File: src/rtl/mem_access_unit.sv
// Load/store unit between the EX/MEM stage and a single-ported data memory.
// Latches one access at a time, issues a lane-aligned memory request, waits
// for the acknowledge (or a timeout) and returns an extended load result.
//
// Handshake: an access transfers on a rising edge where ReqValid && ReqReady;
// ReqReady is high only in IDLE. The memory side holds DmemReq and its
// address/lane/data signals stable until DmemAck is sampled high. RespValid
// is a single-cycle pulse, and LoadData/ExcMisalign/ExcBus are meaningful only
// while it is high (they read 0 otherwise).
module mem_access_unit #(
  parameter int TIMEOUT = 16
) (
  input  logic        clk,
  input  logic        rst_n,
  input  logic        ReqValid,
  output logic        ReqReady,
  input  logic        MemWrite,
  input  logic [2:0]  AccType,
  input  logic [31:0] Addr,
  input  logic [31:0] StoreData,
  output logic        DmemReq,
  output logic [3:0]  DmemWe,
  output logic [31:0] DmemAddr,
  output logic [31:0] DmemWData,
  input  logic        DmemAck,
  input  logic [31:0] DmemRData,
  output logic        RespValid,
  output logic [31:0] LoadData,
  output logic        ExcMisalign,
  output logic        ExcBus,
  output logic        StallReq,
  output logic [1:0]  dbg_state
);

  // Counter only needs to reach TIMEOUT-1.
  localparam int CW = (TIMEOUT > 1) ? $clog2(TIMEOUT) : 1;

  typedef enum logic [1:0] {
    IDLE   = 2'd0,
    ACCESS = 2'd1,
    RESP   = 2'd2
  } state_t;

  state_t         state, state_nxt;
  logic           we_q;
  logic [2:0]     type_q;
  logic [31:0]    addr_q;
  logic [31:0]    sdata_q;
  logic [CW-1:0]  wait_q;
  logic [31:0]    ldata_q;
  logic           mis_q;
  logic           bus_q;

  logic           accept;
  logic           mis_in;
  logic           timeout_hit;
  logic [7:0]     rd_byte;
  logic [15:0]    rd_half;
  logic [31:0]    load_ext;
  logic [3:0]     lanes;
  logic [31:0]    lane_data;

  assign accept      = (state == IDLE) && ReqValid;
  assign timeout_hit = (wait_q == CW'(TIMEOUT - 1));

  // Alignment check on the incoming request: half needs Addr[0]=0, word needs Addr[1:0]=0.
  always_comb begin
    mis_in = 1'b0;
    case (AccType[1:0])
      2'b00:   mis_in = 1'b0;
      2'b01:   mis_in = Addr[0];
      default: mis_in = (Addr[1:0] != 2'b00);
    endcase
  end

  // State register.
  always_ff @(posedge clk) begin
    if (!rst_n) state <= IDLE;
    else        state <= state_nxt;
  end

  // Next-state logic; an ack in the timeout cycle still counts as completion.
  always_comb begin
    state_nxt = state;
    case (state)
      IDLE: begin
        if (ReqValid) state_nxt = mis_in ? RESP : ACCESS;
      end
      ACCESS: begin
        if (DmemAck || timeout_hit) state_nxt = RESP;
      end
      RESP:    state_nxt = IDLE;
      default: state_nxt = IDLE;
    endcase
  end

  // Read-data selection and sign/zero extension from the latched address and type.
  always_comb begin
    rd_byte  = 8'h00;
    rd_half  = addr_q[1] ? DmemRData[31:16] : DmemRData[15:0];
    load_ext = DmemRData;
    case (addr_q[1:0])
      2'd0:    rd_byte = DmemRData[7:0];
      2'd1:    rd_byte = DmemRData[15:8];
      2'd2:    rd_byte = DmemRData[23:16];
      default: rd_byte = DmemRData[31:24];
    endcase
    case (type_q)
      3'b000:  load_ext = {{24{rd_byte[7]}}, rd_byte};
      3'b001:  load_ext = {{16{rd_half[15]}}, rd_half};
      3'b100:  load_ext = {24'h000000, rd_byte};
      3'b101:  load_ext = {16'h0000, rd_half};
      default: load_ext = DmemRData;
    endcase
  end

  // Store lane enables and replicated store data.
  always_comb begin
    lanes     = 4'b1111;
    lane_data = sdata_q;
    case (type_q[1:0])
      2'b00: begin
        lane_data = {4{sdata_q[7:0]}};
        case (addr_q[1:0])
          2'd0:    lanes = 4'b0001;
          2'd1:    lanes = 4'b0010;
          2'd2:    lanes = 4'b0100;
          default: lanes = 4'b1000;
        endcase
      end
      2'b01: begin
        lane_data = {2{sdata_q[15:0]}};
        lanes     = addr_q[1] ? 4'b1100 : 4'b0011;
      end
      default: begin
        lanes     = 4'b1111;
        lane_data = sdata_q;
      end
    endcase
  end

  // Request latch, wait counter and response registers.
  always_ff @(posedge clk) begin
    if (!rst_n) begin
      we_q    <= 1'b0;
      type_q  <= 3'b000;
      addr_q  <= 32'h0;
      sdata_q <= 32'h0;
      wait_q  <= '0;
      ldata_q <= 32'h0;
      mis_q   <= 1'b0;
      bus_q   <= 1'b0;
    end else if (accept) begin
      we_q    <= MemWrite;
      type_q  <= AccType;
      addr_q  <= Addr;
      sdata_q <= StoreData;
      wait_q  <= '0;
      ldata_q <= 32'h0;
      mis_q   <= mis_in;
      bus_q   <= 1'b0;
    end else if (state == ACCESS) begin
      if (DmemAck) begin
        ldata_q <= we_q ? 32'h0 : load_ext;
        bus_q   <= 1'b0;
      end else if (timeout_hit) begin
        ldata_q <= 32'h0;
        bus_q   <= 1'b1;
      end else begin
        wait_q  <= wait_q + CW'(1);
      end
    end
  end

  // Outputs decoded from state; memory-side signals are zero outside ACCESS.
  always_comb begin
    ReqReady    = (state == IDLE);
    StallReq    = (state != IDLE);
    DmemReq     = (state == ACCESS);
    DmemAddr    = (state == ACCESS) ? {addr_q[31:2], 2'b00} : 32'h0;
    DmemWe      = ((state == ACCESS) && we_q) ? lanes : 4'b0000;
    DmemWData   = ((state == ACCESS) && we_q) ? lane_data : 32'h0;
    RespValid   = (state == RESP);
    LoadData    = (state == RESP) ? ldata_q : 32'h0;
    ExcMisalign = (state == RESP) && mis_q;
    ExcBus      = (state == RESP) && bus_q;
    dbg_state   = state;
  end

endmodule

File: config.mk
export PLATFORM = asap7
export DESIGN_NAME = mem_access_unit
export DESIGN_NICKNAME = d
export VERILOG_FILES = /design/src/rtl/mem_access_unit.sv
export SDC_FILE = /design/constraint.sdc
export NUM_CORES = 1
export LEC_CHECK = 0
export ABC_CLOCK_PERIOD_IN_PS = 350
export BUFFER_PORTS_ARGS = -buffer_cell BUFx2_ASAP7_75t_R
export CAP_MARGIN = 25
export CORE_AREA = 0.5 0.5 10.5 15.6
export CORNER = BC
export DETAILED_ROUTE_END_ITERATION = 8
export DIE_AREA = 0 0 11 16.1
export GPL_TIMING_DRIVEN = 0
export PLACE_DENSITY = 0.87
export SETUP_SLACK_MARGIN = 2.0
export SYNTH_ARGS = -nofsm -noshare
export SYNTH_HDL_FRONTEND = slang
export SYNTH_SLANG_ARGS = --single-unit
File: constraint.sdc
# times in ps, capacitances in fF
create_clock -name clk -period 350 [get_ports clk]
set_clock_uncertainty 10 [all_clocks]
set_input_delay 35 -clock clk [delete_from_list [all_inputs] [get_ports clk]]
set_output_delay 35 -clock clk [all_outputs]
set_load 0.5 [all_outputs]
File: asap7_excerpts/config.mk
# Some lines of asap7/config.mk
# The design's config.mk overrides what is set with ?=.
export DONT_USE_CELLS          = *x1p*_ASAP7* *xp*_ASAP7*
export DONT_USE_CELLS          += SDF* ICG*
export IO_PLACER_H             ?= M4
export IO_PLACER_V             ?= M5
export PLACE_DENSITY ?= 0.60
export MIN_ROUTING_LAYER       ?= M2
export MIN_CLK_ROUTING_LAYER   ?= M4
export MAX_ROUTING_LAYER       ?= M7
File: asap7_excerpts/tech.lef
# Some lines of asap7/lef/asap7_tech_1x_201209.lef
LAYER M1
  TYPE ROUTING ;
  DIRECTION VERTICAL ;
  PITCH 0.036 ;
  WIDTH 0.018 ;
END M1
LAYER M2
  TYPE ROUTING ;
  DIRECTION HORIZONTAL ;
  WIDTH 0.018 ;
  PITCH 0.045 0.036 ;
END M2
LAYER M3
  TYPE ROUTING ;
  DIRECTION VERTICAL ;
  PITCH 0.036 ;
  WIDTH 0.018 ;
END M3
LAYER M4
  TYPE ROUTING ;
  DIRECTION HORIZONTAL ;
  PITCH 0.048 ;
  WIDTH 0.024 ;
END M4
LAYER M5
  TYPE ROUTING ;
  DIRECTION VERTICAL ;
  PITCH 0.048 ;
  WIDTH 0.024 ;
END M5
LAYER M6
  TYPE ROUTING ;
  DIRECTION HORIZONTAL ;
  PITCH 0.064 ;
  WIDTH 0.032 ;
END M6
LAYER M7
  TYPE ROUTING ;
  DIRECTION VERTICAL ;
  PITCH 0.064 ;
  WIDTH 0.032 ;
  TYPE ROUTING ;
  DIRECTION VERTICAL ;
END M7
# Some lines of asap7/lef/asap7sc7p5t_28_R_1x_220121a.lef
SITE asap7sc7p5t
  CLASS CORE ;
  SIZE 0.054 BY 0.270 ;
END asap7sc7p5t
File: asap7_excerpts/setRC.tcl
# Some lines of asap7/setRC.tcl
# kohm/um and fF/um, for estimates until the routed wires are extracted.
set_layer_rc -layer M2 -resistance 4.62311E-02 -capacitance 1.84542E-01
set_layer_rc -layer M3 -resistance 3.63251E-02 -capacitance 1.53955E-01
set_layer_rc -layer M4 -resistance 2.03083E-02 -capacitance 1.89434E-01
set_layer_rc -layer M5 -resistance 1.93005E-02 -capacitance 1.71593E-01
set_layer_rc -layer M6 -resistance 1.18619E-02 -capacitance 1.76146E-01
set_layer_rc -layer M7 -resistance 1.25311E-02 -capacitance 1.47030E-01
set_wire_rc -signal -resistance 3.23151E-02 -capacitance 1.73323E-01
set_wire_rc -clock -resistance 5.13971E-02 -capacitance 1.44549E-01
File: asap7_excerpts/cells.lib
/* Excerpt of the cell library that the flow read, with its values unchanged. Cells: for some kinds
   of gate, the type with the most total area after synthesis of the first run. It also covers part
   of the worst setup path after synthesis of the first run. Delay tables are given for some arcs of
   that path, cut to the rows and columns near its slews and loads. Where several tables fit an
   arc's edges, the slowest sets its delay; tables that set no delay on this path are left out. The
   other tables are samples, cut to their first index points. All files have the units and
   conditions of the first. Other cells, attributes and tables are omitted. */
/* asap7/lib/NLDM/asap7sc7p5t_INVBUF_RVT_FF_nldm_220122.lib.gz */
library (asap7sc7p5t_INVBUF_RVT_FF_nldm_211120) {
  delay_model : table_lookup;
  capacitive_load_unit (1,ff);
  leakage_power_unit : "1pW";
  time_unit : "1ps";
  voltage_unit : "1V";
  nom_temperature : 0;
  nom_voltage : 0.77;
  operating_conditions (PVT_0P77V_0C) {
    process : 1;
    temperature : 0;
    voltage : 0.77;
  }
  lu_table_template (delay_template_7x7_x1) {
    variable_1 : input_net_transition;
    variable_2 : total_output_net_capacitance;
  }
  cell (BUFx2_ASAP7_75t_R) {
    area : 0.0729;
    pin (Y) {
      direction : output;
      function : "A";
      timing () {
        related_pin : "A";
        timing_sense : positive_unate;
        timing_type : combinational;
        cell_rise (delay_template_7x7_x1) {
          index_1 ("10, 20");
          index_2 ("2.88, 5.76, 11.52");
          values ( \
            "16.6819, 20.7855, 28.5441", \
            "19.4002, 23.4934, 31.2509" \
          );
        }
        cell_fall (delay_template_7x7_x1) {
          index_1 ("20, 40");
          index_2 ("1.44, 2.88, 5.76");
          values ( \
            "18.1586, 20.3794, 24.1683", \
            "22.9131, 25.2633, 29.1814" \
          );
        }
      }
    }
    pin (A) {
      direction : input;
      capacitance : 0.577042;
    }
  }
  cell (INVx6_ASAP7_75t_R) {
    area : 0.11664;
    pin (Y) {
      direction : output;
      function : "!A";
      timing () {
        related_pin : "A";
        timing_sense : negative_unate;
        timing_type : combinational;
        cell_fall (delay_template_7x7_x1) {
          index_1 ("10, 20, 40");
          index_2 ("5.76, 11.52");
          values ( \
            "6.56404, 9.11547", \
            "8.30547, 11.6861", \
            "10.4255, 14.952" \
          );
        }
      }
    }
    pin (A) {
      direction : input;
      capacitance : 3.86653;
    }
  }
}
/* asap7/lib/NLDM/asap7sc7p5t_OA_RVT_FF_nldm_211120.lib.gz */
library (asap7sc7p5t_OA_RVT_FF_nldm_211120) {
  lu_table_template (delay_template_7x7_x1) {
    variable_1 : input_net_transition;
    variable_2 : total_output_net_capacitance;
  }
  cell (OA211x2_ASAP7_75t_R) {
    area : 0.11664;
    leakage_power () {
      value : 109.87;
    }
    pin (Y) {
      direction : output;
      function : "(A1 * B * C) + (A2 * B * C)";
      timing () {
        related_pin : "C";
        timing_sense : positive_unate;
        timing_type : combinational;
        when : "(A1 * A2 * B)";
        cell_fall (delay_template_7x7_x1) {
          index_1 ("10, 20");
          index_2 ("1.44, 2.88");
          values ( \
            "28.6706, 31.5883", \
            "31.9513, 34.8739" \
          );
        }
      }
    }
    pin (A1) {
      direction : input;
      capacitance : 0.541166;
    }
    pin (A2) {
      direction : input;
      capacitance : 0.570419;
    }
    pin (B) {
      direction : input;
      capacitance : 0.437017;
    }
    pin (C) {
      direction : input;
      capacitance : 0.447261;
    }
  }
}
/* asap7/lib/NLDM/asap7sc7p5t_SIMPLE_RVT_FF_nldm_211120.lib.gz */
library (asap7sc7p5t_SIMPLE_RVT_FF_nldm_250407) {
  lu_table_template (delay_template_7x7) {
    variable_1 : input_net_transition;
    variable_2 : total_output_net_capacitance;
  }
  cell (AND3x1_ASAP7_75t_R) {
    area : 0.08748;
    cell_leakage_power : 64.4823;
    leakage_power () {
      value : 64.4823;
    }
    pin (Y) {
      direction : output;
      function : "(A * B * C)";
    }
    pin (A) {
      direction : input;
      capacitance : 0.653322;
    }
    pin (B) {
      direction : input;
      capacitance : 0.612447;
    }
    pin (C) {
      direction : input;
      capacitance : 0.645417;
    }
  }
  cell (NAND2x1_ASAP7_75t_R) {
    area : 0.08748;
    cell_leakage_power : 73.0228;
    leakage_power () {
      value : 73.0228;
    }
    pin (Y) {
      direction : output;
      function : "(!A) + (!B)";
      timing () {
        related_pin : "B";
        timing_sense : negative_unate;
        timing_type : combinational;
        cell_rise (delay_template_7x7) {
          index_1 ("5, 10, 20");
          index_2 ("0.72, 1.44");
          values ( \
            "6.22961, 8.31209", \
            "7.80387, 9.91639", \
            "10.0462, 12.84" \
          );
        }
      }
    }
    pin (A) {
      direction : input;
      capacitance : 1.07898;
    }
    pin (B) {
      direction : input;
      capacitance : 1.08055;
    }
  }
  cell (NOR2x1_ASAP7_75t_R) {
    area : 0.08748;
    pin (Y) {
      direction : output;
      function : "(!A * !B)";
      timing () {
        related_pin : "B";
        timing_sense : negative_unate;
        timing_type : combinational;
        cell_fall (delay_template_7x7) {
          index_1 ("20, 40, 80");
          index_2 ("1.44, 2.88, 5.76, 11.52");
          values ( \
            "11.4265, 15.6103, 22.5113, 35.9617", \
            "14.5169, 20.0074, 28.5541, 42.3803", \
            "18.6409, 25.8586, 37.1815, 54.4579" \
          );
        }
      }
    }
    pin (A) {
      direction : input;
      capacitance : 1.08944;
    }
    pin (B) {
      direction : input;
      capacitance : 1.10419;
    }
  }
}
/* asap7/lib/NLDM/asap7sc7p5t_SEQ_RVT_FF_nldm_220123.lib */
library (asap7sc7p5t_SEQ_RVT_FF_nldm_220123) {
  lu_table_template (delay_template_7x7) {
    variable_1 : input_net_transition;
    variable_2 : total_output_net_capacitance;
  }
  power_lut_template (passive_power_template_7x1) {
    variable_1 : input_transition_time;
  }
  cell (DFFHQNx1_ASAP7_75t_R) {
    area : 0.2916;
    leakage_power () {
      value : 150.698;
    }
    pin (QN) {
      direction : output;
      function : "IQN";
      timing () {
        related_pin : "CLK";
        timing_sense : non_unate;
        timing_type : rising_edge;
        cell_rise (delay_template_7x7) {
          index_1 ("5, 10");
          index_2 ("0.72, 1.44, 2.88");
          values ( \
            "33.7549, 37.0862, 42.5329", \
            "35.3278, 38.6193, 44.0722" \
          );
        }
      }
    }
    pin (CLK) {
      direction : input;
      capacitance : 0.52201;
      internal_power () {
        when : "(!D * !QN)";
        fall_power (passive_power_template_7x1) {
          index_1 ("5, 10, 20");
          values ( \
            "0.729938, 0.724046, 0.718802" \
          );
        }
      }
    }
    pin (D) {
      direction : input;
      capacitance : 0.62135;
    }
    ff (IQN,IQNN) {
      clocked_on : "CLK";
      next_state : "!D";
    }
  }
}
=== Word level (Yosys, flattened, before mapping) ===
Index checks and enable logic that the tools add are counted.

* Bits in registers: 108
* Bits in latches: 0
* Bits in writable memories: 0
* ROM bits: 0
* Bits of input ports: 104
* Memories: 0

* Add/subtract/negate cells: 1
* Multiply operators: 0
* Div/mod/pow operators: 0
* Order comparisons: 0
* Equality and inequality tests: 12
* Shifts and indexed selects: 0
* Muxes and demuxes: 21
* Bitwise logic cells: 3
* Reduce and logical (&&, ||, !) cells: 17

{| class="wikitable"
|+ Operators by type and width
! cell !! count
|-
| $mux 32 || 6
|-
| $pmux 32 s4 || 1
|-
| $pmux 32 s2 || 1
|-
| $pmux 8 s3 || 1
|-
| $mux 16 || 1
|-
| $pmux 4 s3 || 1
|-
| $eq 2x1->1 const B || 4
|-
| $logic_not 2->1 || 4
|-
| $mux 4 || 2
|-
| $pmux 4 s2 || 1
|-
| $eq 3x3->1 const B || 2
|-
| $mux 2 || 3
|-
| $reduce_bool 2->1 || 3
|-
| $add 4x1->4 const B || 1
|-
| $eq 2x2->1 const B || 2
|-
| $eq 4x4->1 const B || 1
|-
| $logic_and 1x1->1 || 4
|-
| $pmux 2 s2 || 1
|-
| $reduce_and 2->1 || 2
|-
| $eq 3x1->1 const B || 1
|-
| $logic_not 3->1 || 1
|-
| $not 1->1 || 3
|-
| $reduce_and 3->1 || 1
|-
| $mux 1 || 2
|-
| other kinds (5) || 5
|}

=== Longest topological paths before layout ===
Gate-level depths: netlist of the first run.

* Depth after elaboration: 5
* Gate-level depth with buffers: 8
* Gate-level depth less buffers: 5

=== Worst setup path after synthesis of the first run ===
Ideal clock, no wire load.

* Path kind: register to output
* From: reg state[0], in the netlist dbg_state[0]
* To: out DmemWData[15]
* Arrival: 162.6 ps
* Required time: 305.0 ps
* Setup slack: 142.4 ps
* Cell stages (with the launch flop): 8
* Buffers on the path: 3
* Cells stage by stage: DFFHQNx1 -> BUFx6f -> INVx6 -> NAND2x1 -> BUFx2 -> NOR2x1 -> BUFx2 -> OA211x2

* Longest elaborated chain between the ends: 3

{| class="wikitable"
|+ RTL lines
! item !! RTL line !! source
|-
| start: declaration || 44 || <nowiki>state_t state, state_nxt;</nowiki>
|-
| start signal: assignment || 79 || <nowiki>else state <= state_nxt;</nowiki>
|-
| $eq 2x1->1 || 182 || <nowiki>DmemWData = ((state == ACCESS) && we_q) ? lane_data : 32'h0;</nowiki>
|-
| $logic_and 1x1->1 || 182 ||
|-
| $mux 32 || 182 ||
|-
| end: declaration || 24 || <nowiki>output logic [31:0] DmemWData,</nowiki>
|}

No other way between the ends.

=== Final worst setup path of the first run ===
Ends and elaborated chain as after synthesis.

=== Use of the excerpt's cells after synthesis of the first run ===
{| class="wikitable"
|+ Cells by type
! cell !! count !! area of all instances (sq um)
|-
| DFFHQNx1 || 108 || 31.493
|-
| OA211x2 || 95 || 11.081
|-
| NAND2x1 || 81 || 7.086
|-
| AND3x1 || 43 || 3.762
|-
| NOR2x1 || 43 || 3.762
|-
| BUFx2 || 49 || 3.572
|-
| INVx6 || 1 || 0.117
|-
| other types (21) || 221 || 20.835
|-
| total || 641 || 81.706
|}

=== Cell delays on the worst setup path before layout of the first run ===
Ideal clock, no wire load.

* Path kind: register to output
* Clock arrival at the launching flip-flop: 0.0 ps

{| class="wikitable"
|+ Arcs
! cell !! pins !! edge in and out !! slew at the input (ps) !! fanout !! load capacitance (fF) !! arc delay (ps) !! arrival at the output (ps)
|-
| DFFHQNx1 || CLK -> QN || rise -> rise || 0.0 || 1 || 1.33 || 35.1 || 35.1
|-
| BUFx6f || A -> Y || rise -> rise || 16.7 || 10 || 10.30 || 18.5 || 53.5
|-
| INVx6 || A -> Y || rise -> fall || 13.9 || 4 || 2.82 || 5.8 || 59.3
|-
| NAND2x1 || B -> Y || fall -> rise || 6.1 || 2 || 1.20 || 8.0 || 67.3
|-
| BUFx2 || A -> Y || rise -> rise || 14.1 || 10 || 7.57 || 24.3 || 91.6
|-
| NOR2x1 || B -> Y || rise -> fall || 25.3 || 8 || 3.65 || 18.7 || 110.3
|-
| BUFx2 || A -> Y || fall -> fall || 26.2 || 10 || 4.44 || 24.0 || 134.3
|-
| OA211x2 || C -> Y || fall -> fall || 14.6 || 1 || 0.50 || 28.3 || 162.6
|}

* Arrival: 162.6 ps
* Required time: 305.0 ps
* Setup slack: 142.4 ps

==> results of run 1 <==
==> layout make-up <==
class                      instances  area, sq um
fill                             699         38.7
tie                                2       0.0875
inverter                          53         2.42
sequential                       108         31.5
tap                              110         3.21
buffer                            60         4.71
clock buffer                      11         1.79
clock inverter                     5        0.744
timing repair buffer             293         21.4
multi-input combinational        419         43.0
==> routing by layer <==
layer	part of all wire	GRT usage	vias to the layer above
M5	0.049	0.0489	0
M7	0	0	-
M2	0.29	0.284	3897
M1	-	-	2877
M4	0.12	0.0517	145
M6	0	0	0
M3	0.54	0.347	684
==> sequential cells by signal (all words and copies together), names as in the netlist <==
signal and cells:
addr_q 32, bus_q 1, dbg_state 2, ldata_q 32
mis_q 1, sdata_q 32, type_q 3, wait_q 4
we_q 1
==> logic make-up after synthesis <==
group	after synthesis	synth area share
and+or+nand+nor	233	0.253
AOI/OAI and AO/OA	185	0.272
buffers and inverters	113	0.0873
DFF	108	0.385
xor gates and xnor gates	1	0.00196
other	1	0.000535
==> report_power, final <==
part	internal [mW]	total, mW	switching, mW
Sequential	0.508	0.538	0.0303
Clock	0.151	0.327	0.176
Combinational	0.152	0.299	0.147
==> worst max path at each step <==
stage | slack (ps) | end | cells past startpoint | from
2_1_floorplan | 142 | DmemWData[15] | 7 | dbg_state[0]
3_3_place_gp | 109 | DmemWData[15] | 8 | dbg_state[0]
3_5_place_dp | 110 | DmemWData[15] | 8 | dbg_state[0]
4_1_cts | 52 | DmemWData[15] | 8 | dbg_state[0]
5_1_grt | 40 | DmemWData[15] | 8 | dbg_state[0]
6_report | 47 | DmemWData[15] | 8 | dbg_state[0]
==> metrics by stage <==
stage / cells / hold WS, ps
4_1_cts: 1061 / 1.61
3_3_place_gp: 961 / 33.2
2_1_floorplan: 642 / 32.5
6_report: 1061 / 1.72
5_1_grt: 1061 / 0.113
3_5_place_dp: 961 / 34.1
==> timing repair <==
action	CTS	global route
setup buffers	0	0
hold endpoints to repair	84	0
hold buffers	84	0
==> critical path, delay by kind of cell, from the launching register on <==
kind,cells,cell delay (ps)
DFF,1,42
AOI/OAI and AO/OA,1,31
buffers and inverters,5,95
and+or+nand+nor,2,35
==> placed cells by master, fill, tap and decap left out <==
| master | n |
|---|---|
| AND2x2_ASAP7_75t_R | 14 |
| CKINVDCx5p33_ASAP7_75t_R | 1 |
| INVx3_ASAP7_75t_R | 2 |
| BUFx24_ASAP7_75t_R | 2 |
| BUFx4_ASAP7_75t_R | 9 |
| NAND2x1_ASAP7_75t_R | 81 |
| AO22x1_ASAP7_75t_R | 2 |
| AOI211x1_ASAP7_75t_R | 8 |
| AO221x2_ASAP7_75t_R | 10 |
| TIELOx1_ASAP7_75t_R | 2 |
| OA21x2_ASAP7_75t_R | 8 |
| INVx1_ASAP7_75t_R | 51 |
| OAI21x1_ASAP7_75t_R | 4 |
| OR4x1_ASAP7_75t_R | 5 |
| AO32x1_ASAP7_75t_R | 21 |
| BUFx6f_ASAP7_75t_R | 3 |
| OR3x1_ASAP7_75t_R | 8 |
| BUFx2_ASAP7_75t_R | 342 |
| INVx5_ASAP7_75t_R | 2 |
| OA211x2_ASAP7_75t_R | 95 |
| AO21x1_ASAP7_75t_R | 21 |
| INVx6_ASAP7_75t_R | 1 |
| AND2x4_ASAP7_75t_R | 2 |
| OR2x2_ASAP7_75t_R | 29 |
| XOR2x2_ASAP7_75t_R | 1 |
| AND4x1_ASAP7_75t_R | 8 |
| AND3x1_ASAP7_75t_R | 43 |
| INVx8_ASAP7_75t_R | 1 |
| AOI21x1_ASAP7_75t_R | 2 |
| NOR2x1_ASAP7_75t_R | 43 |
| AO221x1_ASAP7_75t_R | 14 |
| BUFx3_ASAP7_75t_R | 8 |
| DFFHQNx1_ASAP7_75t_R | 108 |
==> metrics.log, run 1 <==
INFO  metric run_status = finished, final reports clean
INFO  metric top_level_ports = 212
INFO  metric cts.clk_slew.worst_paths = 27 ps
INFO  metric cts_num_sinks = 108
INFO  metric crit_path_max_fanout = 10
INFO  metric worst_ep_required_time = 305 ps
INFO  metric post_detailed_route_drc_marker_count = 0
INFO  metric min_delay_worst_endpoint = ldata_q[2]
INFO  metric gpl.final_weighted_congestion = 0.580
INFO  metric clk-insertion-delay-late = 52 ps
INFO  metric synth-warning-count = 1
INFO  metric clk_path_buf_depth = 2
INFO  metric yosys-top-cells-count = 108 x DFFHQNx1_ASAP7_75t_R, 95 x OA211x2_ASAP7_75t_R, 81 x NAND2x1_ASAP7_75t_R
INFO  metric post_detailed_route_via_to_cell_ratio = 7.17
INFO  metric port_buffers = 209
INFO  metric drtIter0Drc = 248
INFO  metric min_path_cells = 3
INFO  metric die_height = 16.1 um
INFO  metric antenna_cells_inserted = 0
INFO  metric fin_nets = 1050
INFO  metric post_synth_instance_area = 81.7 sq um
INFO  metric post_synth_main_area_contributors = DFFHQNx1_ASAP7_75t_R 39%, OA211x2_ASAP7_75t_R 14%, NAND2x1_ASAP7_75t_R 8.7%, AND3x1_ASAP7_75t_R 4.6%, NOR2x1_ASAP7_75t_R 4.6%
INFO  metric routed_wire_length_per_instance = 2.14 um
INFO  metric timing.final.hold_violations = 0
INFO  metric crit_path_max_incr_delay = 42 ps
INFO  metric layout.core_utilization = 0.738
INFO  metric cts_resized = 0
INFO  metric placedInstanceArea = 100 sq um
INFO  metric die-area = 177 sq um
INFO  metric max-vdd-ir-drop = 4.14 mV
INFO  metric finalSetupViolCount = 0
INFO  metric critical_path.slowest_cell = DFFHQNx1_ASAP7_75t_R
INFO  metric total_vias_in_the_final_route = 7603
INFO  metric m2_length = 660 um
INFO  metric relSlewSlack = 0.798
INFO  metric floorplan.die.width = 11 um
INFO  metric crit_arrival = 258 ps
INFO  metric core_region_area = 148 sq um
INFO  metric power = 1.16 mW
INFO  metric finish.instance_area = 109 sq um
INFO  metric ant_nets = 0
INFO  metric clock_tree.htree_level_count = 3
INFO  metric synth_ff_type = DFFHQNx1_ASAP7_75t_R
INFO  metric grt_start_max_net_pins = 20
INFO  metric track_usage = 0.152
INFO  metric number_of_global_route_vias_before_repair = 7242
INFO  metric synthDominantCellAreaShare = 0.385
INFO  metric hp-start = DmemRData[2]
INFO  metric crit_chain = BUFx6f, INVx6, NAND2x1, BUFx2, NOR2x1, BUFx2, OA211x2, BUFx2
INFO  metric critPathCaptureType = output pin
INFO  metric yosysSeqAreaShare = 0.385
INFO  metric dpl.hpwl = 1690 um
INFO  metric rrSetupSlack = 139 ps
INFO  metric drt-total-wl = 2270 um
INFO  metric pwr_density_cell = 10700 mW/mm^2
INFO  metric tightest_slew = 64.6 ps
INFO  metric timing.setup.critical_path_class = reg2out
INFO  metric timing.final.crit_share = 0.866
INFO  metric cts_root_buffer = BUFx4_ASAP7_75t_R
INFO  metric synthMostInstantiatedCell = DFFHQNx1_ASAP7_75t_R
INFO  metric ys_types = 28
INFO  metric timing.rr.start = dbg_state[0]
INFO  metric final_layout_size_suffix_gt1_frac = 0.557
INFO  metric max_freq = 3300 MHz
INFO  metric timing.critical_path.mode_cell = BUFx2_ASAP7_75t_R
INFO  metric crit-reg2reg-capture = ldata_q[23]
INFO  metric timing.hold.worst.class = in2reg
INFO  metric tritoncts = done
INFO  metric synth_async_sr_flop_share = 0
INFO  metric area_overhead_vs_synth = 33.2%
INFO  metric cellLeakagePower = 68.9 nW
INFO  metric wl_m3 = 1220 um
INFO  metric global_route_wire_length_before_repair = 3450 um
INFO  metric floorplan.rows = 55
INFO  metric worstRegToRegCells = 8
INFO  metric synth_area_per_cell = 0.127 sq um
INFO  metric synth-seq-cells = 108
INFO  metric period_minus_slack = 303 ps
INFO  metric gr_ovfl_total = 0
INFO  metric tritoncts.num_buffers = 9
INFO  metric finalSetupTns = 0 ps
INFO  metric unrepaired_setup_endpoints_after_global_routing = false
INFO  metric drv.max_cap_violation_count = 0
INFO  metric preCtsSetupSlack = 110 ps
INFO  metric m4_wirelength = 276 um
INFO  metric netlist.top_cell.by_area = DFFHQNx1_ASAP7_75t_R
INFO  metric critical_path_start_type = flip-flop
INFO  metric slew_violations = 0
INFO  metric worst_setup_margin = 46.8 ps
INFO  metric drt-pass1-iter-count = 6
INFO  metric post_synth_inst_count = 641
INFO  metric initial_core_util = 0.554
Note: power is estimated with default switching activity, not from simulation.
==> inputs of run 2 (changes only) <==
ABC_CLOCK_PERIOD_IN_PS = 270   (was 350)
CORE_AREA = 0.5 0.5 11.4 17   (was 0.5 0.5 10.5 15.6)
DIE_AREA = 0 0 11.9 17.5   (was 0 0 11 16.1)
PLACE_DENSITY = 0.78   (was 0.87)
clock period = 270 ps   (was 350 ps; I/O delays follow)
==> run 2 against run 1 <==
Against the previous run: core utilization is 7.0 points lower; power grew 31%; first-iteration DRC count down 1.6%; sequential power rose by 30%; combinational power grew 42%; die area grew 18%; count of clock-buffer cells in the layout decreased by 1; final cell count is 11% higher; via count is 4.3% higher; worst setup slack got worse by 39 ps; critical endpoint unchanged; largest power group unchanged.
==> metrics.log, run 2 (synthesis gave the netlist of run 1 again) <==
INFO  metric run_status = finished, final reports clean
INFO  metric grt_start_max_net_pins = 21 (+5.0%)
INFO  metric crit_arrival = 225 ps (-33 ps)
INFO  metric core_region_area = 176 sq um (+19%)
INFO  metric antenna_cells_inserted = 0 (unchanged)
INFO  metric nFillCells = 935 (+34%)
INFO  metric post_detailed_route_via_to_cell_ratio = 6.76 (-5.7%)
INFO  metric clk_path_buf_depth = 2 (unchanged)
INFO  metric placedInstanceArea = 100 sq um (+0.29%)
INFO  metric cts.clk_slew.worst_paths = 25 ps (-2 ps)
INFO  metric timing.critical_path.max_delay_family = buffers and inverters
INFO  metric floorplan.rows = 60 (+9.1%)
INFO  metric cellLeakagePower = 74.3 nW (+7.8%)
INFO  metric die-area = 208 sq um (+18%)
INFO  metric dpl.hpwl = 1690 um (+0.14%)
INFO  metric crit_path_max_incr_delay = 42 ps (about the same)
INFO  metric timing.critical_path.from = dbg_state[0]
INFO  metric pwr_density_cell = 13000 mW/mm^2 (+21%)
INFO  metric port_buffers = 209 (unchanged)
INFO  metric final_common_cell = BUFx2_ASAP7_75t_R
INFO  metric hp-start = DmemRData[12]
INFO  metric timing.setup.critical_path_class = reg2out
INFO  metric critical_path_start_type = flip-flop
INFO  metric final-seq-area = 31.5 sq um (about the same)
INFO  metric hold_ws = 1.37 ps (-0.348 ps)
INFO  metric cts_root_buffer = BUFx4_ASAP7_75t_R
INFO  metric max-vdd-ir-drop = 5.38 mV (+30%)
INFO  metric drt-total-wl = 2380 um (+4.9%)
INFO  metric floorplan.die.width = 11.9 um (+8.2%)
INFO  metric drv.max_cap_violation_count = 0 (unchanged)
INFO  metric global_route_wire_length_before_repair = 3620 um (+4.9%)
INFO  metric initial_core_util = 0.465 (-0.0891)
INFO  metric relSlewSlack = 0.851 (+0.0525)
INFO  metric drt-pass1-iter-count = 4 (-2)
INFO  metric finalSetupTns = 0 ps (unchanged)
INFO  metric timing.hold.worst.class = in2reg
INFO  metric worst_ep_required_time = 233 ps (-72 ps)
INFO  metric tritoncts = done
INFO  metric clock_tree.htree_level_count = 3 (unchanged)
INFO  metric period_minus_slack = 262 ps
INFO  metric layout.cells.most_common_list = 434 x BUFx2_ASAP7_75t_R, 107 x DFFHQNx1_ASAP7_75t_R, 95 x OA211x2_ASAP7_75t_R
INFO  metric tritoncts.num_buffers = 9 (unchanged)
INFO  metric drtIter0Drc = 244 (-1.6%)
INFO  metric multi_input_comb_area = 43.2 sq um (+0.27%)
INFO  metric post_detailed_route_drc_marker_count = 0 (unchanged)
INFO  metric finish.instance_area = 117 sq um (+7.8%)
INFO  metric finalSetupViolCount = 0 (unchanged)
INFO  metric gr_ovfl_total = 0 (unchanged)
INFO  metric track_usage = 0.137 (-0.0145)
INFO  metric number_of_global_route_vias_before_repair = 7589 (+4.8%)
INFO  metric max_freq = 3820 MHz
INFO  metric gpl.final_weighted_congestion = 0.560 (-3.5%)
INFO  metric critical_path.slowest_cell = DFFHQNx1_ASAP7_75t_R
INFO  metric fin_nets = 1153 (+9.8%)
INFO  metric total_buffers_and_inverters_traversed_by_the_critical_path = 5 (unchanged)
INFO  metric worst_setup_margin = 8.04 ps (-38.7 ps)
INFO  metric biggestRegsByFlops = addr_q x32, ldata_q x32, sdata_q x32
INFO  metric slew_violations = 0 (unchanged)
INFO  metric clk-insertion-delay-late = 52 ps (about the same)
INFO  metric area_overhead_vs_synth = 43.6%
INFO  metric critPathCaptureType = output pin
INFO  metric final_layout_size_suffix_gt1_frac = 0.605 (+0.0480)
INFO  metric layout.core_utilization = 0.667 (-0.0704)
INFO  metric preCtsSetupSlack = 34.0 ps (-75.7 ps)
INFO  metric ant_nets = 0 (unchanged)
INFO  metric total_vias_in_the_final_route = 7933 (+4.3%)
INFO  metric tightest_slew = 47.8 ps (-16.8 ps)
INFO  metric timing.rr.start = dbg_state[0]
INFO  metric timing.critical_path.mode_cell = BUFx6f_ASAP7_75t_R
INFO  metric timing.final.hold_violations = 0 (unchanged)
INFO  metric routed_wire_length_per_instance = 2.02 um (-5.2%)
INFO  metric crit_path_max_fanout = 10 (unchanged)
INFO  metric top_level_ports = 212 (unchanged)
INFO  metric cts_num_sinks = 108 (unchanged)
INFO  metric unrepaired_setup_endpoints_after_global_routing = false
INFO  metric timing.final.crit_share = 0.970
INFO  metric die_height = 17.5 um (+8.7%)
INFO  metric crit_chain = BUFx6f, INVx6, NAND2x1, BUFx6f, NOR2x2, BUFx6f, OA211x2, BUFx2
==> run 2: changes by cell type in the layout (fill, tap and decap cells not counted), moves of 2 or more <==
cell,previous run,this run
BUFx6f_ASAP7_75t_R,3,7
INVx6_ASAP7_75t_R,1,3
BUFx2_ASAP7_75t_R,342,434
INVx1_ASAP7_75t_R,51,49
BUFx3_ASAP7_75t_R,8,15
==> run 2: final timing paths <==
kind                   endpoint  slack [ps]  depth (start not counted)
setup / recovery  DmemWData[15]           8                          8
hold / removal      ldata_q[12]           1                          3
setup reg to reg    ldata_q[23]          57                          7
hold reg to reg     ldata_q[13]          35                          2
==> run 2: power breakdown <==
part	leakage (nW)	switching [mW]	internal [mW]
logic	55.0	0.201	0.225
registers	17.6	0.0384	0.659
clock network	1.74	0.244	0.153
==> run 2: routing by layer <==
| metal | wire length (um) | vias to the layer above | global-route usage |
|---|---|---|---|
| M7 | 0 | - | 0 |
| M6 | 0 | 0 | 0 |
| M5 | 95 | 2 | 0.0370 |
| M4 | 216 | 133 | 0.0300 |
| M3 | 1320 | 575 | 0.321 |
| M2 | 747 | 4140 | 0.268 |
| M1 | - | 3083 | - |
==> run 2: final cells by class <==
cell class,count,share of cell area
Clock buffer,10,0.0116
Timing Repair Buffer,397,0.248
Inverter,53,0.0210
Sequential cell,108,0.269
Multi-Input combinational cell,419,0.368
Buffer,59,0.0417
Tie cell,2,0.000746
Tap cell,120,0.0298
Clock inverter,6,0.0111
==> run 2: per-stage QoR <==
step	power, mW	cells
after floorplan	0.985	642
after global placement	1.07	971
after detailed placement	1.07	971
after CTS	1.51	1171
after global routing	1.55	1174
final	1.52	1174
==> run 2: repair_timing <==
item	in CTS	in global routing
setup buffers	4	1
resized for setup	12	6
hold endpoints to repair	96	2
endpoints found under the setup margin	36	24
hold buffers	181	2
==> run 2: worst reg2reg max path: cells and delay by family (launching register included) <==
kind	cells	stage delay, ps
flip-flops	1	40
buffers and inverters	4	72
AND/OR/NAND/NOR	2	58
AO/OA/AOI/OAI	1	25
==> inputs of run 3 (changes only) <==
CORE_AREA = 0.5 0.5 13.2 14.7   (was 0.5 0.5 11.4 17)
DIE_AREA = 0 0 13.7 15.2   (was 0 0 11.9 17.5)
==> run 3 against run 2 <==
Against the previous run: via count is 0.81% higher; fmax increased by 1.2%; final cell count is 1.4% lower; register-to-register slack got worse by 4 ps; sequential power about the same; first-iteration DRC count increased by 0.41%; core utilization is 1.0 points lower; non-clock buffer count unchanged; die area about the same; flip-flop and latch count unchanged; critical path type unchanged; global-route usage shrank 0.31 points; hold slack improved by 1.5 ps.
==> metrics.log, run 3 (synthesis gave the netlist of run 1 again) <==
INFO  metric global_route_wire_length_before_repair = 3590 um (-0.86%)
INFO  metric die-area = 208 sq um (about the same)
INFO  metric drv.max_cap_violation_count = 0 (unchanged)
INFO  metric crit_path_max_incr_delay = 53 ps (+11 ps)
INFO  metric critical_path_start_type = flip-flop
INFO  metric cts_num_sinks = 108 (unchanged)
INFO  metric cts.clk_slew.worst_paths = 26 ps (about the same)
INFO  metric initial_core_util = 0.461 (-0.00412)
INFO  metric m4_wirelength = 283 um (+31%)
INFO  metric clk-insertion-delay-late = 52 ps (about the same)
INFO  metric gr_ovfl_total = 0 (unchanged)
INFO  metric post_detailed_route_via_to_cell_ratio = 6.91 (+2.2%)
INFO  metric timing.critical_path.max_delay_family = flip-flops
INFO  metric timing.setup.critical_path_class = reg2out
INFO  metric highest-signal-layer = M6
INFO  metric slew_violations = 0 (unchanged)
INFO  metric run_status = finished, final reports clean
INFO  metric timing.final.crit_share = 0.959 (-0.0117)
INFO  metric critPathCapture = DmemWe[0]
INFO  metric tritoncts.num_buffers = 9 (unchanged)
INFO  metric layout.core_utilization = 0.657 (-0.0101)
INFO  metric ant_nets = 0 (unchanged)
INFO  metric drt-total-wl = 2320 um (-2.4%)
INFO  metric critical_path.slowest_cell = DFFHQNx2_ASAP7_75t_R
INFO  metric finalSetupViolCount = 0 (unchanged)
INFO  metric finalSetupTns = 0 ps (unchanged)
INFO  metric post_detailed_route_drc_marker_count = 0 (unchanged)
INFO  metric floorplan.die.width = 13.7 um (+15%)
INFO  metric final_common_cell = BUFx2_ASAP7_75t_R
INFO  metric biggestRegsByFlops = addr_q x32, ldata_q x32, sdata_q x32
INFO  metric crit_arrival = 222 ps (-3 ps)
INFO  metric rrSetupSlack = 53 ps (-4 ps)
INFO  metric grt_start_max_net_pins = 20 (-4.8%)
INFO  metric drtIter0Drc = 245 (+0.41%)
INFO  metric track_usage = 0.134 (-0.00308)
INFO  metric area_overhead_vs_synth = 42.7%
INFO  metric tritoncts = done
INFO  metric routed_wire_length_per_instance = 2.00 um (-1.0%)
INFO  metric placedInstanceArea = 100 sq um (-0.46%)
INFO  metric total_vias_in_the_final_route = 7997 (+0.81%)
INFO  metric timing.critical_path.from = type_q[0]
INFO  metric clock_tree.htree_level_count = 3 (unchanged)
INFO  metric p_seq_frac = 0.464 (+0.005)
INFO  metric max_freq = 3860 MHz (+1.2%)
INFO  metric port_buffers = 209 (unchanged)
INFO  metric final_layout_size_suffix_gt1_frac = 0.606 (+0.000949)
INFO  metric total_switching_power = 0.469 mW (-2.9%)
INFO  metric crit-reg2reg-capture = ldata_q[2]
INFO  metric unrepaired_setup_endpoints_after_global_routing = false
INFO  metric power.internal = 1.03 mW (-0.43%)
INFO  metric worstSetupPathDepth = 5 (-3)
INFO  metric timing.final.hold_violations = 0 (unchanged)
INFO  metric period_minus_slack = 259 ps (-3.16 ps)
INFO  metric worst_ep_required_time = 233 ps (about the same)
INFO  metric crit_path_max_fanout = 19 (+9)
INFO  metric share_comb_of_total_power = 0.282 (+0.002)
INFO  metric floorplan.rows = 52 (-13%)
INFO  metric hold_ws = 2.91 ps (+1.53 ps)
INFO  metric finish.instance_area = 117 sq um (-0.63%)
INFO  metric cellLeakagePower = 74.2 nW (about the same)
INFO  metric timing.hold.worst.class = in2reg
INFO  metric clk_path_buf_depth = 2 (unchanged)
INFO  metric antenna_cells_inserted = 0 (unchanged)
INFO  metric core_region_area = 177 sq um (+0.90%)
INFO  metric max-vdd-ir-drop = 4.92 mV (-8.5%)
INFO  metric dpl.hpwl = 1640 um (-2.7%)
INFO  metric top_level_ports = 212 (unchanged)
INFO  metric layout.cells.most_common_list = 433 x BUFx2_ASAP7_75t_R, 107 x DFFHQNx1_ASAP7_75t_R, 95 x OA211x2_ASAP7_75t_R
INFO  metric fin_nets = 1153 (unchanged)
INFO  metric drt-pass1-iter-count = 4 (unchanged)
INFO  metric cts_root_buffer = BUFx4_ASAP7_75t_R
INFO  metric die_height = 15.2 um (-13%)
INFO  metric worstRegToRegCells = 9 (+2)
INFO  metric m2_length = 765 um (+2.4%)
INFO  metric timing.rr.start = dbg_state[0]
INFO  metric crit_chain = BUFx3, NAND2x1, AO21x1, AND2x2, BUFx2
INFO  metric gpl.final_weighted_congestion = 0.582 (+4.1%)
INFO  metric switching_portion_of_total_power = 0.312 (-0.00540)
INFO  metric pwr_density_cell = 12900 mW/mm^2 (-0.58%)
INFO  metric pwr-share-clk = 0.254 (-0.007)
INFO  metric tightest_slew = 44.7 ps (-3.04 ps)
INFO  metric relSlewSlack = 0.860 (+0.00949)
INFO  metric critPathCaptureType = output pin
INFO  metric total_buffers_and_inverters_traversed_by_the_critical_path = 2 (-3)
INFO  metric wl_m3 = 1180 um (-11%)
INFO  metric number_of_global_route_vias_before_repair = 7474 (-1.5%)
==> run 3: changes by cell type in the layout (fill, tap and decap cells not counted), sizes merged <==
cell,change
CKINVDC,-1
INV,+1
==> run 3: metal layers <==
metal  vias up  track usage
M5           2       0.0320
M2        4118        0.277
M3         656        0.290
M4         138       0.0496
M7           -            0
M6           0            0
M1        3083            -
==> run 3: cell type report <==
class / count / area, sq um
Buffer: 58 / 4.84
Clock buffer: 10 / 1.36
Clock inverter: 6 / 0.991
Fill cell: 899 / 60.8
Inverter: 53 / 2.48
Multi-Input combinational cell: 419 / 43.2
Sequential cell: 108 / 31.5
Tap cell: 104 / 3.03
Tie cell: 2 / 0.0875
Timing Repair Buffer: 398 / 29.1
==> run 3: worst min path at each step <==
| stage | startpoint | slack [ps] | depth (start not counted) | to |
|---|---|---|---|---|
| after floorplan | DmemRData[16] | 25 | 1 | ldata_q[16] |
| after global placement | ldata_q[2] | 33 | 2 | ldata_q[2] |
| after detailed placement | ldata_q[6] | 34 | 2 | ldata_q[6] |
| after CTS | DmemRData[25] | 0.1 | 3 | ldata_q[25] |
| after global routing | DmemRData[11] | 0.3 | 3 | ldata_q[11] |
| final | DmemRData[11] | 3 | 3 | ldata_q[11] |
==> run 3: worst reg2reg max path: cells and delay by family, from the launching register on <==
kind / cells / stage delay (ps)
AND/OR/NAND/NOR: 4 / 68
buffers and inverters: 4 / 69
flip-flops: 1 / 41
AO/OA/AOI/OAI: 1 / 22
==> run 3: through the flow <==
| stage | power [mW] | std cells | worst slack (ps) |
|---|---|---|---|
| after floorplan | 0.985 | 642 | 70.4 |
| after global placement | 1.07 | 955 | 36.2 |
| after detailed placement | 1.07 | 955 | 36.4 |
| after CTS | 1.49 | 1152 | 1.58 |
| after global routing | 1.54 | 1158 | 3.21 |
| final | 1.50 | 1158 | 11.2 |
==> run 3: power groups by stage <==
| stage | clock [mW] | combinational, mW | sequential (mW) |
|---|---|---|---|
| after floorplan | 0 | 0.270 | 0.715 |
| after global placement | 0 | 0.352 | 0.720 |
| after detailed placement | 0 | 0.354 | 0.720 |
| after CTS | 0.380 | 0.414 | 0.696 |
| after global routing | 0.398 | 0.440 | 0.700 |
| final | 0.382 | 0.423 | 0.697 |
==> run 3: timing repair <==
action | in CTS | in global routing
endpoints found under the setup margin | 36 | 28
setup buffers | 2 | 3
gates resized for setup | 9 | 11
hold buffers | 180 | 4
hold endpoints to repair | 96 | 4
